File: src/rtl/prbs_seq_ctrl_pkg.sv
// prbs_pkg: shared definitions for the PRBS sequencer.
//   prbs_state_t      - controller FSM states (explicit legacy encodings)
//   PRBS_DEFAULT_POLY - default 7-bit feedback tap mask (x^7 + x^6 + 1)
//   clog2()           - ceil(log2(value)), used to size the bit counter
package prbs_pkg;

  typedef enum logic [1:0] {
    IDLE = 2'd0,
    LOAD = 2'd1,
    RUN  = 2'd2,
    OUT  = 2'd3
  } prbs_state_t;

  localparam logic [6:0] PRBS_DEFAULT_POLY = 7'b1100000;

  function automatic int unsigned clog2(input int unsigned value);
    int unsigned r;
    r = 0;
    for (int unsigned i = 0; i < 32; i++) begin
      if ((32'd1 << i) < value) r = i + 1;
    end
    return r;
  endfunction

endpackage

File: src/rtl/prbs_seq_ctrl_if.sv
// prbs_seq_ctrl_if: command and word-stream bundle of the PRBS sequencer.
//   master - config/CSR side plus data consumer (drives cmd_*, abort, word_ready)
//   slave  - sequencer side (drives cmd_ready, word_*, busy, err)
interface prbs_seq_ctrl_if #(
  parameter int LFSR_WIDTH = 7,
  parameter int WORD_W     = 8,
  parameter int CNT_W      = 16
);
  logic                  cmd_valid;
  logic                  cmd_ready;
  logic [LFSR_WIDTH-1:0] cmd_seed;
  logic [CNT_W-1:0]      cmd_nwords;
  logic                  abort;
  logic                  word_valid;
  logic                  word_ready;
  logic [WORD_W-1:0]     word_data;
  logic                  word_last;
  logic                  busy;
  logic                  err;

  modport master (
    output cmd_valid, cmd_seed, cmd_nwords, abort, word_ready,
    input  cmd_ready, word_valid, word_data, word_last, busy, err
  );

  modport slave (
    input  cmd_valid, cmd_seed, cmd_nwords, abort, word_ready,
    output cmd_ready, word_valid, word_data, word_last, busy, err
  );
endinterface

File: src/rtl/prbs_seq_ctrl_lfsr_core.sv
// prbs_lfsr_core: Fibonacci LFSR with synchronous load and enable.
//   clk, reset_n - clock, asynchronous active-low reset (state clears to 0)
//   i_ld         - load i_seed into the state (wins over i_en)
//   i_en         - advance one step: shift left, feedback into LSB
//   i_seed       - load value
//   o_dout       - serial output, the current state MSB
module prbs_lfsr_core #(
  parameter int                WIDTH      = 7,
  parameter logic [WIDTH-1:0]  POLYNOMIAL = 7'b1100000
) (
  input  logic             clk,
  input  logic             reset_n,
  input  logic             i_ld,
  input  logic             i_en,
  input  logic [WIDTH-1:0] i_seed,
  output logic             o_dout
);

  logic [WIDTH-1:0] r_state;

  always_ff @(posedge clk or negedge reset_n) begin
    if (!reset_n) begin
      r_state <= '0;
    end else if (i_ld) begin
      r_state <= i_seed;
    end else if (i_en) begin
      r_state <= {r_state[WIDTH-2:0], ^(r_state & POLYNOMIAL)};
    end
  end

  assign o_dout = r_state[WIDTH-1];

endmodule

File: src/rtl/prbs_seq_ctrl.sv
// prbs_seq_ctrl: command-driven PRBS word generator.
//   clk, reset_n - clock, asynchronous active-low reset
//   bus (slave)  - cmd_valid/cmd_ready/cmd_seed/cmd_nwords command port,
//                  abort, word_valid/word_ready/word_data/word_last stream,
//                  busy (not IDLE) and err (one-cycle reject pulse)
// A command loads the seed into the LFSR, then each word is built from
// WORD_W serial bits (first bit lands in the MSB) and held until consumed.
// The LFSR is frozen while a word waits, so the bit stream is continuous
// across the words of one command.
module prbs_seq_ctrl
  import prbs_pkg::*;
#(
  parameter int                    LFSR_WIDTH      = 7,
  parameter logic [LFSR_WIDTH-1:0] LFSR_POLYNOMIAL = LFSR_WIDTH'(PRBS_DEFAULT_POLY),
  parameter int                    WORD_W          = 8,
  parameter int                    CNT_W           = 16
) (
  input  logic            clk,
  input  logic            reset_n,
  prbs_seq_ctrl_if.slave  bus
);

  localparam int unsigned           BIT_CNT_W = clog2(WORD_W + 1);
  localparam logic [BIT_CNT_W-1:0]  BIT_LAST  = BIT_CNT_W'(WORD_W - 1);

  prbs_state_t           r_state;
  logic [LFSR_WIDTH-1:0] r_seed;
  logic [CNT_W-1:0]      r_count;
  logic [BIT_CNT_W-1:0]  r_bitcnt;
  logic [WORD_W-1:0]     r_word;
  logic                  r_err;

  logic w_ld;
  logic w_en;
  logic w_dout;
  logic w_last;

  assign w_ld   = (r_state == LOAD);
  assign w_en   = (r_state == RUN);
  assign w_last = (r_count == CNT_W'(1));

  prbs_lfsr_core #(
    .WIDTH      (LFSR_WIDTH),
    .POLYNOMIAL (LFSR_POLYNOMIAL)
  ) u_lfsr (
    .clk     (clk),
    .reset_n (reset_n),
    .i_ld    (w_ld),
    .i_en    (w_en),
    .i_seed  (r_seed),
    .o_dout  (w_dout)
  );

  always_ff @(posedge clk or negedge reset_n) begin
    if (!reset_n) begin
      r_state  <= IDLE;
      r_seed   <= '0;
      r_count  <= '0;
      r_bitcnt <= '0;
      r_word   <= '0;
      r_err    <= 1'b0;
    end else begin
      r_err <= 1'b0;
      case (r_state)
        IDLE: begin
          if (bus.cmd_valid) begin
            if (bus.cmd_seed == '0 || bus.cmd_nwords == '0) begin
              r_err <= 1'b1;
            end else begin
              r_seed   <= bus.cmd_seed;
              r_count  <= bus.cmd_nwords;
              r_bitcnt <= '0;
              r_state  <= LOAD;
            end
          end
        end
        LOAD: begin
          r_state <= bus.abort ? IDLE : RUN;
        end
        RUN: begin
          if (bus.abort) begin
            r_bitcnt <= '0;
            r_state  <= IDLE;
          end else begin
            r_word <= {r_word[WORD_W-2:0], w_dout};
            if (r_bitcnt == BIT_LAST) begin
              r_bitcnt <= '0;
              r_state  <= OUT;
            end else begin
              r_bitcnt <= r_bitcnt + 1'b1;
            end
          end
        end
        OUT: begin
          // A handshake coinciding with abort still consumes the word.
          if (bus.word_ready) begin
            r_count <= r_count - 1'b1;
            r_state <= (w_last || bus.abort) ? IDLE : RUN;
          end else if (bus.abort) begin
            r_state <= IDLE;
          end
        end
        default: r_state <= IDLE;
      endcase
    end
  end

  assign bus.cmd_ready  = (r_state == IDLE);
  assign bus.busy       = (r_state != IDLE);
  assign bus.word_valid = (r_state == OUT);
  assign bus.word_last  = (r_state == OUT) && w_last;
  assign bus.word_data  = r_word;
  assign bus.err        = r_err;

endmodule
File: src/flat_wrapper.sv
// flat-port wrapper written by rule: the top's interface ports become plain ports
module prbs_seq_ctrl_flat import prbs_pkg::*;
#(
  parameter int                    LFSR_WIDTH      = 7,
  parameter logic [LFSR_WIDTH-1:0] LFSR_POLYNOMIAL = LFSR_WIDTH'(PRBS_DEFAULT_POLY),
  parameter int                    WORD_W          = 8,
  parameter int                    CNT_W           = 16
)
  (clk, reset_n, bus_cmd_valid, bus_cmd_seed, bus_cmd_nwords, bus_abort, bus_word_ready, bus_cmd_ready, bus_word_valid, bus_word_data, bus_word_last, bus_busy, bus_err);
  prbs_seq_ctrl_if #(.LFSR_WIDTH(LFSR_WIDTH), .WORD_W(WORD_W), .CNT_W(CNT_W)) bus_i ();
  input  logic clk;
  input  logic reset_n;
  input wire logic [$bits(bus_i.cmd_valid)-1:0] bus_cmd_valid;
  input wire logic [$bits(bus_i.cmd_seed)-1:0] bus_cmd_seed;
  input wire logic [$bits(bus_i.cmd_nwords)-1:0] bus_cmd_nwords;
  input wire logic [$bits(bus_i.abort)-1:0] bus_abort;
  input wire logic [$bits(bus_i.word_ready)-1:0] bus_word_ready;
  output wire logic [$bits(bus_i.cmd_ready)-1:0] bus_cmd_ready;
  output wire logic [$bits(bus_i.word_valid)-1:0] bus_word_valid;
  output wire logic [$bits(bus_i.word_data)-1:0] bus_word_data;
  output wire logic [$bits(bus_i.word_last)-1:0] bus_word_last;
  output wire logic [$bits(bus_i.busy)-1:0] bus_busy;
  output wire logic [$bits(bus_i.err)-1:0] bus_err;
  assign bus_i.cmd_valid = bus_cmd_valid;
  assign bus_i.cmd_seed = bus_cmd_seed;
  assign bus_i.cmd_nwords = bus_cmd_nwords;
  assign bus_i.abort = bus_abort;
  assign bus_i.word_ready = bus_word_ready;
  assign bus_cmd_ready = bus_i.cmd_ready;
  assign bus_word_valid = bus_i.word_valid;
  assign bus_word_data = bus_i.word_data;
  assign bus_word_last = bus_i.word_last;
  assign bus_busy = bus_i.busy;
  assign bus_err = bus_i.err;
  prbs_seq_ctrl #(.LFSR_WIDTH(LFSR_WIDTH), .LFSR_POLYNOMIAL(LFSR_POLYNOMIAL), .WORD_W(WORD_W), .CNT_W(CNT_W)) u_core (.clk(clk), .reset_n(reset_n), .bus(bus_i));
endmodule
File: config.mk
export PLATFORM = ihp-sg13g2
export DESIGN_NAME = prbs_seq_ctrl_flat
export DESIGN_NICKNAME = d
export VERILOG_FILES = /design/src/rtl/prbs_seq_ctrl_pkg.sv /design/src/rtl/prbs_seq_ctrl_if.sv /design/src/rtl/prbs_seq_ctrl_lfsr_core.sv /design/src/rtl/prbs_seq_ctrl.sv /design/src/flat_wrapper.sv
export SDC_FILE = /design/constraint.sdc
export NUM_CORES = 1
export LEC_CHECK = 0
export ABC_CLOCK_PERIOD_IN_PS = 1400
export BUFFER_PORTS_ARGS = -buffer_cell sg13g2_buf_1
export CORE_MARGIN = 30
export CORE_UTILIZATION = 46
export CTS_CLUSTER_DIAMETER = 200
export CTS_CLUSTER_SIZE = 6
export DETAILED_ROUTE_END_ITERATION = 10
export PLACE_DENSITY = 0.67
export RECOVER_POWER = 100
export SLEW_MARGIN = 20
export SYNTH_ARGS = -nofsm -noshare
export SYNTH_HDL_FRONTEND = slang
export SYNTH_SLANG_ARGS = --single-unit
export TNS_END_PERCENT = 20
File: constraint.sdc
create_clock -name clk -period 1.4 [get_ports clk]
set_input_delay 0.21 -clock clk [delete_from_list [all_inputs] [get_ports clk]]
set_output_delay 0.21 -clock clk [all_outputs]
set_load 0.02 [all_outputs]
# After elaboration in Yosys (flattened, before gate mapping)
# Cells that the tools add are included.
# Widths: inputs -> output; s select.
[classes] n_addsub=2 magnitude_cmp=0 mux=23 reduce_logical=16 div=0 shift=0 n_eq_ne=10 bitwise_logic=2 n_mul=0
[ops] operator="$mux 16" n=3
[ops] operator="$pmux 16 s2" n=1
[ops] operator="$eq 16x1->1 const B" n=1
[ops] operator="$logic_not 16->1" n=1
[ops] operator="$mux 2" n=8
[ops] operator="$mux 4" n=4
[ops] operator="$sub 16x1->16 const B" n=1
[ops] operator="$mux 7" n=2
[ops] operator="$pmux 2 s4" n=1
[ops] operator="$pmux 4 s2" n=1
[ops] operator="$reduce_and 4->1" n=2
[ops] operator="$reduce_bool 2->1" n=4
[ops] operator="$logic_not 7->1" n=1
[ops] operator="$reduce_xor 7->1" n=1
[ops] operator="$ne 2x2->1 const B" n=3
[ops] operator="$reduce_and 3->1" n=2
[ops] operator="$add 4x1->4 const B" n=1
[ops] operator="$eq 2x2->1 const B" n=2
[ops] operator="$eq 4x3->1 const B" n=1
[ops] operator="$mux 1" n=3
[ops] operator="$ne 3x2->1 const B" n=1
[ops] operator="$ne 3x3->1 const B" n=1
[ops] operator="$eq 2x1->1 const B" n=1
[ops] operator="$logic_not 2->1" n=1
[ops] operator="other kinds (4)" n=6
[word_totals] latchBits=0 ff_bits=45 ram_bits=0 romBits=0 mem_count=0 out_inout_bits=13

# Logic depth before layout (Yosys ltp)
# Gate-level depths: netlist (run 1).
[depth] depth_word=5 mapped_depth=7 ltp_nobuf=6

# By module
# A second synthesis (run 1) with hierarchy kept.
[hier_totals] cells_unflattened=262 hier_area_um2=4439.2
[by_module_without_submodules] mod="prbs_seq_ctrl" instances=1 cells_per_inst=225 area_per_inst_um2=3796.9
[by_module_without_submodules] mod="prbs_lfsr_core" instances=1 cells_per_inst=37 area_per_inst_um2=642.3

# Worst setup path after synthesis (run 1)
# OpenSTA, ideal clock, no wires.
[synth_path] path_kind="in2reg" from="in bus_cmd_nwords[11]" to="reg u_core.r_count[11]" slack_ns=0.292 cell_stages=7 arrival_ns=0.981 t_required_ns=1.272 setup_ns=0.128 n_path_buf=2 cell_sequence="nor4_2 nand4_1 and4_1 buf_8 buf_16 o21ai_1 a22oi_1"
[synth_via] elab_chain_cells=4 elab_cells_between_ends=7
[synth_lines] element="from (decl)" line_no="flat_wrapper.sv:15" rtl="input wire logic [$bits(bus_i.cmd_nwords)-1:0] bus_cmd_nwords;"
[synth_lines] element="$logic_not 16->1" line_no="prbs_seq_ctrl.sv:67" rtl="if (bus.cmd_seed == '0 || bus.cmd_nwords == '0) begin"
[synth_lines] element="$logic_or 1x1->1" line_no="prbs_seq_ctrl.sv:67"
[synth_lines] element="$ne 2x2->1 (no line)"
[synth_lines] element="$reduce_and 4->1 (no line)"
[synth_lines] element="to (signal assigned)" line_no="prbs_seq_ctrl.sv:71" rtl="r_count <= bus.cmd_nwords;"
[synth_lines] element="to (signal assigned)" line_no="prbs_seq_ctrl.sv:97" rtl="r_count <= r_count - 1'b1;"
[synth_lines] element="to (decl)" line_no="prbs_seq_ctrl.sv:28" rtl="logic [CNT_W-1:0] r_count;"
# Several ways; a longest one is shown, not always the timed one. The select of a mux whose other input is x is not followed.
# A chain may end at the register's enable or synchronous reset.

# Final worst setup path (run 1)
[layout_path] from="reg u_core.r_count[0]" to="out bus_word_last"
[layout_via] elab_chain_cells=2
[layout_lines] element="$eq 16x1->1" line_no="prbs_seq_ctrl.sv:40" rtl="assign w_last = (r_count == CNT_W'(1));"
[layout_lines] element="$logic_and 1x1->1" line_no="prbs_seq_ctrl.sv:111" rtl="assign bus.word_last = (r_state == OUT) && w_last;"
[layout_lines] element="to (decl)" line_no="flat_wrapper.sv:21" rtl="output wire logic [$bits(bus_i.word_last)-1:0] bus_word_last;"
# Every way passes these cells.

==> flow_summary.json, run 1 <==
{
  "syn2layout_area_growth_pct": 12.0,
  "io_buffers": 40,
  "finalHoldViolCount": 0,
  "synth-seq-area-share_pct": 47.5,
  "fin_util_pct": 52.9,
  "hp-class": "in -> reg",
  "final_antenna_net_count": 0,
  "place_inst": 342,
  "max_freq_ghz": 0.764,
  "drive_gt1_share_pct": 6.18,
  "clockRootBuffer": "buf_4",
  "path_max_fanout": 6,
  "fin_crit_ns": 1.31,
  "grt_antenna_before_repair": 0,
  "max_cap_viol_count": 0,
  "dieArea_sq_um": 25700,
  "rsz0062_at_grt": "no",
  "routedWlPerCell_um": 26.1,
  "worstHoldStart": "bus_cmd_valid",
  "grt_first_pass_wirelength_um": 14400,
  "max-slew-margin-rel_pct": 87.2,
  "die_h_um": 160,
  "layout.nets": 383,
  "cts_hold_buf": 0,
  "yosys_warnings": 1,
  "grt-ovfl-total": 0,
  "synth_ff_type": "dfrbpq_1",
  "cts_tree": "done",
  "tap_cells": 0,
  "r2r-end": "u_core.r_count[13]$_DFFE_PN0P_",
  "cts.sinks": 45,
  "startpoint_type": "flop",
  "setup_viol": 0,
  "reg2regPathDepth": 6,
  "grt_max_degree": 9,
  "finalNonFillerCells": 356,
  "grt_usage_pct": 4.93,
  "hold_end": "u_core.bus.err$_DFF_PN0_",
  "place.gp.congestion": 0.500,
  "worst_slew_pin_slew_ns": 0.321,
  "drv_fanout": 0,
  "drt_first_iter_violations": 72,
  "crit_start": "u_core.r_count[0]$_DFFE_PN0P_",
  "start_util_pct": 47.3,
  "synth_fp_nets": 305,
  "num_rows": 26,
  "clock_skew_ns": 0.00461,
  "dieWidth_um": 160,
  "viasPerCell": 6.30,
  "core_area_sq_um": 9810,
  "fin_crit_sh_pct": 93.5,
  "syn_area_per_cell_sq_um": 16.7,
  "drv_slew": 0,
  "ys_seq_elements": 45,
  "end_kind": "output pin",
  "cp.arrival_ns": 1.10,
  "status": "completed",
  "yosysUniqueCellTypes": 31,
  "min_path_cells": 3,
  "grt_pass1_vias": 2277,
  "clkTransAtPathRegs_ns": 0.05,
  "routed_wl_um": 9310,
  "vias": 2244,
  "setup_tns_ns": 0,
  "nFillCells": 572,
  "ioPinCount": 41,
  "clock_latency_ns": 0.23,
  "critPathKind": "reg -> out",
  "drc": 0,
  "power_leakage_uw": 0.307,
  "syn_area_sq_um": 4640,
  "postSynthCellCount": 277,
  "cp.required_ns": 1.19,
  "dpl.hpwl_um": 7370,
  "diodes": 0,
  "ir_drop_mv": 4.90,
  "cts_buffer_depth": 2,
  "reg2reg_setup_slack_ns": 0.15,
  "first_pass_iters": 4,
  "cts_max_level": 3,
  "numCtsBuffers": 9,
  "power.density_nw_per_um2": 730,
  "r2r-start": "u_core.r_count[9]$_DFFE_PN0P_"
}
-- cells in the mapped netlist (2+ instances only) --
master    instances  share of area (%)
a21o_1            4                1.1
a21oi_1          12                2.3
a22oi_1          16                3.7
and2_1            8                1.6
and4_1            2               0.63
buf_1             5               0.78
buf_2             3               0.59
buf_4             2               0.63
buf_8             2                1.0
dfrbpq_1         45                 48
inv_1            17                2.0
mux2_1           22                8.6
nand2_1          19                3.0
nand2_2           2               0.47
nand2b_1         12                2.3
nand3_1           9                1.8
nand4_1           6                1.4
nor2_1           10                1.6
nor2_2            3               0.70
nor3_1           11                2.2
nor4_1            4               0.94
nor4_2            5                2.3
o21ai_1          47                9.2
or2_1             2               0.39
or3_1             2               0.55
or4_1             2               0.63
-- cell usage in the layout (no fill, tap or decap), types with 3 or more instances in the layout --
cell / n
buf_1: 78
o21ai_1: 47
dfrbpq_1: 44
mux2_1: 22
inv_1: 21
nand2_1: 20
a22oi_1: 16
nor2_1: 12
a21oi_1: 12
nand2b_1: 12
buf_4: 10
nor3_1: 9
nand3_1: 9
and2_1: 8
nand4_1: 6
nor4_2: 5
nor4_1: 4
a21o_1: 4
nor3_2: 3
-- stage by stage --
stage          total power [uW]  setup slack, ns  hold slack (ns)  cell area [sq um]
4_1_cts                    3820           0.0278            0.140               5210
5_1_grt                    3980           0.0159            0.151               5190
2_1_floorplan              3020            0.292            0.246               4640
3_5_place_dp               3280           0.0417            0.259               5050
6_report                   3790           0.0913            0.152               5190
3_3_place_gp               3270           0.0712            0.258               5050
-- state kept, by name, indices dropped and copies added (netlist names) --
register,flops
u_core.r_state,2
u_core.r_bitcnt,4
u_core.bus.err,1
u_core.bus.word_data,8
u_core.r_count,16
u_core.r_seed,7
u_core.u_lfsr.r_state,7
-- routing by layer --
layer / wire length (um) / vias to the layer above / track usage (%)
Metal4: 246 / 2 / 0
Metal1: - / 1192 / -
Metal2: 5000 / 1001 / 12.6
Metal3: 4050 / 49 / 7.65
Metal5: 13 / - / 0
-- cell type report --
type / instances / area [sq um] / area share [%]
multi-input cells: 201 / 2150 / 41.5
repair buffers: 80 / 590 / 11.4
inverters: 18 / 98.0 / 1.89
clock inverters: 3 / 16.3 / 0.314
flip-flops and latches: 45 / 2210 / 42.5
clock buffers: 9 / 131 / 2.51
-- how the worst max path moves through the flow --
stage                                      to  slack (ns)  depth (start not counted)
2_1_floorplan  u_core.r_count[11]$_DFFE_PN0P_        0.29                          7
3_3_place_gp   u_core.r_count[13]$_DFFE_PN0P_        0.07                          7
3_5_place_dp   u_core.r_count[13]$_DFFE_PN0P_        0.04                          7
4_1_cts                         bus_word_last        0.03                          5
5_1_grt                         bus_word_last        0.02                          6
6_report                        bus_word_last        0.09                          6
-- where the power goes --
part | switching (uW) | internal (uW)
Combinational | 417 | 380
Clock | 287 | 243
Sequential | 221 | 2240
Total | 925 | 2870
-- worst max-delay path, stage by stage, from the launching register on --
cell	delay, ns
dfrbpq_2	0.22
inv_1	0.08
nor4_2	0.15
nand4_1	0.11
buf_1	0.12
nor3_2	0.07
buf_2	0.12
-- what timing repair did --
| action | CTS | global route |
|---|---|---|
| pin swaps | 1 | 1 |
| setup buffers | 1 | 1 |
| resized for setup | 3 | 2 |
| setup endpoints to repair | 1 | 1 |
-- cell families after synthesis --
logic type             synth area share [%]
AO/OA/AOI/OAI                          16.4
XOR/XNOR                              0.313
buffers and inverters                  6.14
flip-flops                             47.5
multiplexers                           8.60
AND/OR/NAND/NOR                        21.0
(Power assumes the default switching activity.)
==> run 2: changes to the inputs <==
Settings changed: PLACE_DENSITY 0.67 to 0.68, SYNTH_HIERARCHICAL set to 1.
==> flow_summary.json, run 2 <==
{
  "status": "finished with violations",
  "violations": "setup timing",
  "num_rows": 25,
  "startpoint_type": "flop",
  "clockRootBuffer": "buf_4",
  "worst_slew_pin_slew_ns": 0.306,
  "layout_commonest_cell": "buf_1",
  "power_leakage_uw": 0.285,
  "cts_buffer_depth": 2,
  "cts_max_level": 3,
  "synth-seq-area-share_pct": 49.7,
  "cts.sinks": 45,
  "synth_area_leaders": "dfrbpq_1 (50%), o21ai_1 (7.6%), mux2_1 (6.9%), a21oi_1 (4.3%), a22oi_1 (3.9%)",
  "drv_fanout": 0,
  "crit_start": "u_core/r_count[7]$_DFFE_PN0P_",
  "cp_num_cells": 5,
  "largest_register_ffs": 16,
  "synth_fp_nets": 290,
  "setup_viol": 1,
  "syn_area_sq_um": 4440,
  "ff_latch_area_sq_um": 2200,
  "max_stage_delay_ns": 0.26,
  "drc": 0,
  "crit_buf_inv": 1,
  "final_antenna_net_count": 0,
  "yosysUniqueCellTypes": 29,
  "clock_latency_ns": 0.23,
  "grt_pass1_vias": 2245,
  "max_cap_viol_count": 0,
  "end_kind": "output pin",
  "grt_usage_pct": 4.90,
  "reg2regPathDepth": 5,
  "cts_tree": "done",
  "synth_top_area_share_pct": 49.7,
  "power.density_nw_per_um2": 726,
  "cp.arrival_ns": 1.19,
  "crit_path_end": "bus_word_last",
  "postLayoutCellArea_sq_um": 5030,
  "postSynthCellCount": 262,
  "grt_antenna_before_repair": 0,
  "drt_first_iter_violations": 136,
  "vias": 2182,
  "numCtsBuffers": 9,
  "finalNonFillerCells": 341,
  "drv_slew": 0,
  "metal4WireLength_um": 192,
  "core_area_sq_um": 9250,
  "routedWlPerCell_um": 26.5,
  "r2r-start": "u_core/r_count[0]$_DFFE_PN0P_",
  "synth_ff_type": "dfrbpq_1",
  "die_h_um": 158,
  "crit_chain": "or4_1 -> nor4_2 -> and2_1 -> and2_1 -> buf_2",
  "ir_drop_mv": 4.05,
  "critPathSlowestCell": "or4_1",
  "r2r-end": "u_core/r_count[13]$_DFFE_PN0P_",
  "grt_max_degree": 9,
  "place_inst": 327,
  "final.setup.worst_slack_ns": -0.00493,
  "worst_path_most_repeated_cell": "and2_1",
  "critPathKind": "reg -> out",
  "yosysMostFrequentCell": "dfrbpq_1",
  "highest_layer": "Metal4",
  "multiInputGateArea_sq_um": 2030,
  "routed_wl_um": 9030,
  "clkTransAtPathRegs_ns": 0.05,
  "dpl.hpwl_um": 7280,
  "critPathTopFamily": "simple AND/OR/NAND/NOR gates",
  "grt_first_pass_wirelength_um": 13600,
  "max_freq_ghz": 0.712,
  "ioPinCount": 41,
  "fin_crit_sh_pct": 100,
  "metal3_length_um": 4210,
  "grt-ovfl-total": 0,
  "rsz0062_at_grt": "yes",
  "syn2layout_area_growth_pct": 13.3,
  "max-slew-margin-rel_pct": 87.8,
  "tap_cells": 0,
  "power_uw": 3650,
  "synth_top_cell_by_area": "dfrbpq_1",
  "diodes": 0,
  "pre_cts_ws_ns": 0.0337,
  "wl_metal2_um": 4630,
  "viasPerCell": 6.40,
  "reg2reg_setup_slack_ns": 0.08,
  "first_pass_iters": 4,
  "yosys_warnings": 5,
  "dieArea_sq_um": 25000,
  "ys_seq_elements": 45,
  "path_max_fanout": 4,
  "nFillCells": 527,
  "clock_skew_ns": 0.00649,
  "dpl_cell_area_sq_um": 4870,
  "finalHoldViolCount": 0,
  "dieWidth_um": 158,
  "layout.nets": 368,
  "fin_crit_ns": 1.40,
  "setup_tns_ns": -0.00493,
  "drive_gt1_share_pct": 7.33,
  "place.gp.congestion": 0.517,
  "hp-class": "in -> reg",
  "cp.required_ns": 1.19,
  "ys_top_cells_by_count": "dfrbpq_1 (45), o21ai_1 (37), a21oi_1 (21), mux2_1 (17)",
  "regMostFlops": "u_core/r_count",
  "io_buffers": 40,
  "start_util_pct": 48.0,
  "mostFrequentLayoutCells": "buf_1 (76), dfrbpq_1 (45), o21ai_1 (37), a21oi_1 (21)",
  "syn_area_per_cell_sq_um": 16.9
}
## run 2: metal layers
layer   up-vias  track usage (%)
Metal5        -                0
Metal1     1138                -
Metal3       42             8.11
Metal2     1002             11.9
Metal4        0                0
## run 2: layout make-up
type,count,area share [%]
Clock buffer,9,2.60
Clock inverter,3,0.325
Inverter,13,1.44
Multi-Input combinational cell,192,40.3
Sequential cell,45,43.8
Timing Repair Buffer,79,11.5
## run 2: stage by stage
| stage | hold WS [ns] | util (%) |
|---|---|---|
| 5_1_grt | 0.162 | 54.4 |
| 4_1_cts | 0.168 | 54.6 |
| 6_report | 0.179 | 54.4 |
| 2_1_floorplan | 0.257 | - |
| 3_3_place_gp | 0.273 | 52.6 |
| 3_5_place_dp | 0.272 | 52.6 |
## run 2: kinds of logic after synthesis
kind of cell | after synthesis | share of synthesized area (%)
xor gates and xnor gates | 1 | 0.327
muxes | 17 | 6.95
buffers and inverters | 25 | 5.11
DFF | 45 | 49.7
AOI/OAI and AO/OA | 78 | 16.9
and+or+nand+nor | 96 | 21.0
## run 2: report_power, final
part           switching, uW  total (uW)  internal [uW]
clock                    273         516            242
sequential               194        2410           2210
combinational            386         726            341
total                    852        3650           2800
## run 2: what timing repair did
item | in CTS | in global routing
hold buffers | 0 | 0
setup endpoints to repair | 1 | 5
setup buffers | 2 | 0
pin swaps | 2 | 1
resized for setup | 3 | 2
## run 2: worst register-to-register path, stage by stage, from the launching register on
cell	delay (ns)
dfrbpq_1	0.23
nor4_1	0.30
nand4_1	0.34
o21ai_1	0.17
o21ai_1	0.10
o21ai_1	0.05
## run 2: worst min path at each step
stage	end	from	slack (ns)	cells past startpoint
after floorplan	u_core/r_bitcnt[3]$_DFFE_PN0P_	u_core/r_bitcnt[3]$_DFFE_PN0P_	0.26	1
after global placement	u_core/r_bitcnt[3]$_DFFE_PN0P_	u_core/r_bitcnt[3]$_DFFE_PN0P_	0.27	1
after detailed placement	u_core/r_bitcnt[3]$_DFFE_PN0P_	u_core/r_bitcnt[3]$_DFFE_PN0P_	0.27	1
after CTS	u_core/bus.err$_DFF_PN0_	bus_cmd_valid	0.17	3
after global routing	u_core/r_seed[6]$_DFFE_PN0P_	bus_cmd_seed[6]	0.16	2
final	u_core/bus.err$_DFF_PN0_	bus_cmd_valid	0.18	3
==> run 3: changes to the inputs <==
--- a/config.mk
+++ b/config.mk
@@ -7,3 +7,3 @@
 export LEC_CHECK = 0
-export ABC_CLOCK_PERIOD_IN_PS = 1400
+export ABC_CLOCK_PERIOD_IN_PS = 1600
 export BUFFER_PORTS_ARGS = -buffer_cell sg13g2_buf_1
==> constraint.sdc (replaced) <==
create_clock -name clk -period 1.6 [get_ports clk]
set_input_delay 0.24 -clock clk [delete_from_list [all_inputs] [get_ports clk]]
set_output_delay 0.24 -clock clk [all_outputs]
set_load 0.005 [all_outputs]
==> flow_summary.json, run 3 (synthesis gave the netlist of run 2 again) <==
{
  "final_antenna_net_count": 0,
  "max_freq_ghz": 0.668,
  "place.gp.congestion": 0.514,
  "start_util_pct": 48.0,
  "layout.nets": 353,
  "pwr-share-clk_pct": 14.6,
  "setup_viol": 0,
  "diodes": 0,
  "switching_share_pct": 22.0,
  "numCtsBuffers": 9,
  "drv_fanout": 0,
  "finalHoldViolCount": 0,
  "num_rows": 25,
  "cp.arrival_ns": 1.26,
  "grt_max_degree": 9,
  "clkTransAtPathRegs_ns": 0.04,
  "max-slew-margin-rel_pct": 87.3,
  "worst_slew_pin_slew_ns": 0.318,
  "cts_max_level": 3,
  "hp-class": "in -> reg",
  "clockRootBuffer": "buf_4",
  "io_buffers": 40,
  "die_h_um": 158,
  "cts_tree": "done",
  "fin_crit_sh_pct": 93.5,
  "grt_antenna_before_repair": 0,
  "vias": 2102,
  "postLayoutCellArea_sq_um": 4900,
  "routedWlPerCell_um": 26.4,
  "ir_drop_mv": 5.02,
  "dpl_cell_area_sq_um": 4750,
  "drive_gt1_share_pct": 6.13,
  "dieArea_sq_um": 25000,
  "drc": 0,
  "dpl.hpwl_um": 6890,
  "regMostFlops": "u_core/r_count",
  "clock_skew_ns": 0.00575,
  "largest_register_ffs": 16,
  "grt_first_pass_wirelength_um": 13100,
  "p_comb_share_pct": 17.8,
  "switchingPower_uw": 686,
  "metal4WireLength_um": 220,
  "metal3_length_um": 3960,
  "first_pass_iters": 5,
  "drt_first_iter_violations": 127,
  "syn2layout_area_growth_pct": 10.4,
  "layout_commonest_cell": "buf_1",
  "core_area_sq_um": 9250,
  "end_kind": "output pin",
  "max_cap_viol_count": 0,
  "fin_crit_ns": 1.50,
  "cp.required_ns": 1.36,
  "ioPinCount": 41,
  "grt_pass1_vias": 2110,
  "mostFrequentLayoutCells": "buf_1 (63), dfrbpq_1 (45), o21ai_1 (37), a21oi_1 (21)",
  "grt_usage_pct": 4.80,
  "p_int_uw": 2430,
  "viasPerCell": 6.45,
  "grt-ovfl-total": 0,
  "highest_layer": "Metal4",
  "cts_buffer_depth": 2,
  "drv_slew": 0,
  "path_max_fanout": 5,
  "setup_tns_ns": 0,
  "dieWidth_um": 158,
  "routed_wl_um": 8610,
  "power_leakage_uw": 0.287,
  "seq_power_share_pct": 67.6,
  "cts.sinks": 45,
  "power.density_nw_per_um2": 636,
  "wl_metal2_um": 4430,
  "status": "completed",
  "tap_cells": 0,
  "rsz0062_at_grt": "no",
  "startpoint_type": "flop",
  "critPathKind": "reg -> out",
  "clock_latency_ns": 0.23
}
==> run 3: final timing paths <==
kind / start / to / slack (ns) / depth (start not counted)
worst max-delay path: u_core/r_count[9]$_DFFE_PN0P_ / bus_word_last / 0.10 / 6
worst min-delay path: bus_cmd_valid / u_core/bus.err$_DFF_PN0_ / 0.21 / 3
worst min register to register: u_core/r_bitcnt[3]$_DFFE_PN0P_ / u_core/r_bitcnt[3]$_DFFE_PN0P_ / 0.28 / 1
max in group asynchronous: reset_n / u_core/u_lfsr/r_state[5]$_DFFE_PN0P_ / 0.88 / 3
worst max register to register: u_core/r_state[0]$_DFFE_PN0P_ / u_core/r_count[5]$_DFFE_PN0P_ / 0.26 / 6
min in group asynchronous: reset_n / u_core/r_count[2]$_DFFE_PN0P_ / 0.29 / 1
==> run 3: critical path, cell delays in order, from the launching register on <==
cell and delay (ns):
dfrbpq_1 0.23, nor4_2 0.21, nand2_1 0.12, nor4_2 0.16, and2_1 0.14, and2_1 0.09
buf_1 0.08
==> run 3: timing repair <==
item                                    4_1_cts  5_1_grt
hold buffers                                  0        0
resized for setup                             1        1
endpoints found under the setup margin        1        1
setup buffers                                 0        0
==> run 3: area by class of cell <==
cell class                 count  area (sq um)
inverter                      13          70.8
clock buffer                   9           131
clock inverter                 3          16.3
timing repair buffer          64           466
fill                         549          4350
sequential                    45          2200
multi-input combinational    192          2010
==> run 3: routing by layer <==
| metal | GRT usage, % | up-vias |
|---|---|---|
| Metal1 | - | 1109 |
| Metal5 | 0 | - |
| Metal4 | 0 | 0 |
| Metal3 | 7.93 | 47 |
| Metal2 | 11.7 | 946 |
==> run 3: through the flow <==
stage / total power, uW / cells / util [%] / hold slack, ns / worst slack (ns)
floorplan: 2500 / 262 / - / 0.257 / 0.469
global placement: 2670 / 314 / 51.4 / 0.270 / 0.156
detailed placement: 2680 / 314 / 51.4 / 0.270 / 0.112
CTS: 3140 / 326 / 53.1 / 0.194 / 0.0480
global route: 3260 / 326 / 53.0 / 0.191 / 0.0143
finish: 3120 / 326 / 53.0 / 0.210 / 0.103
==> run 3: power groups by stage <==
stage / clock, uW / combinational (uW) / sequential, uW
floorplan: 0 / 419 / 2080
global placement: 0 / 552 / 2120
detailed placement: 0 / 561 / 2120
CTS: 472 / 565 / 2110
global route: 504 / 626 / 2130
finish: 456 / 555 / 2110
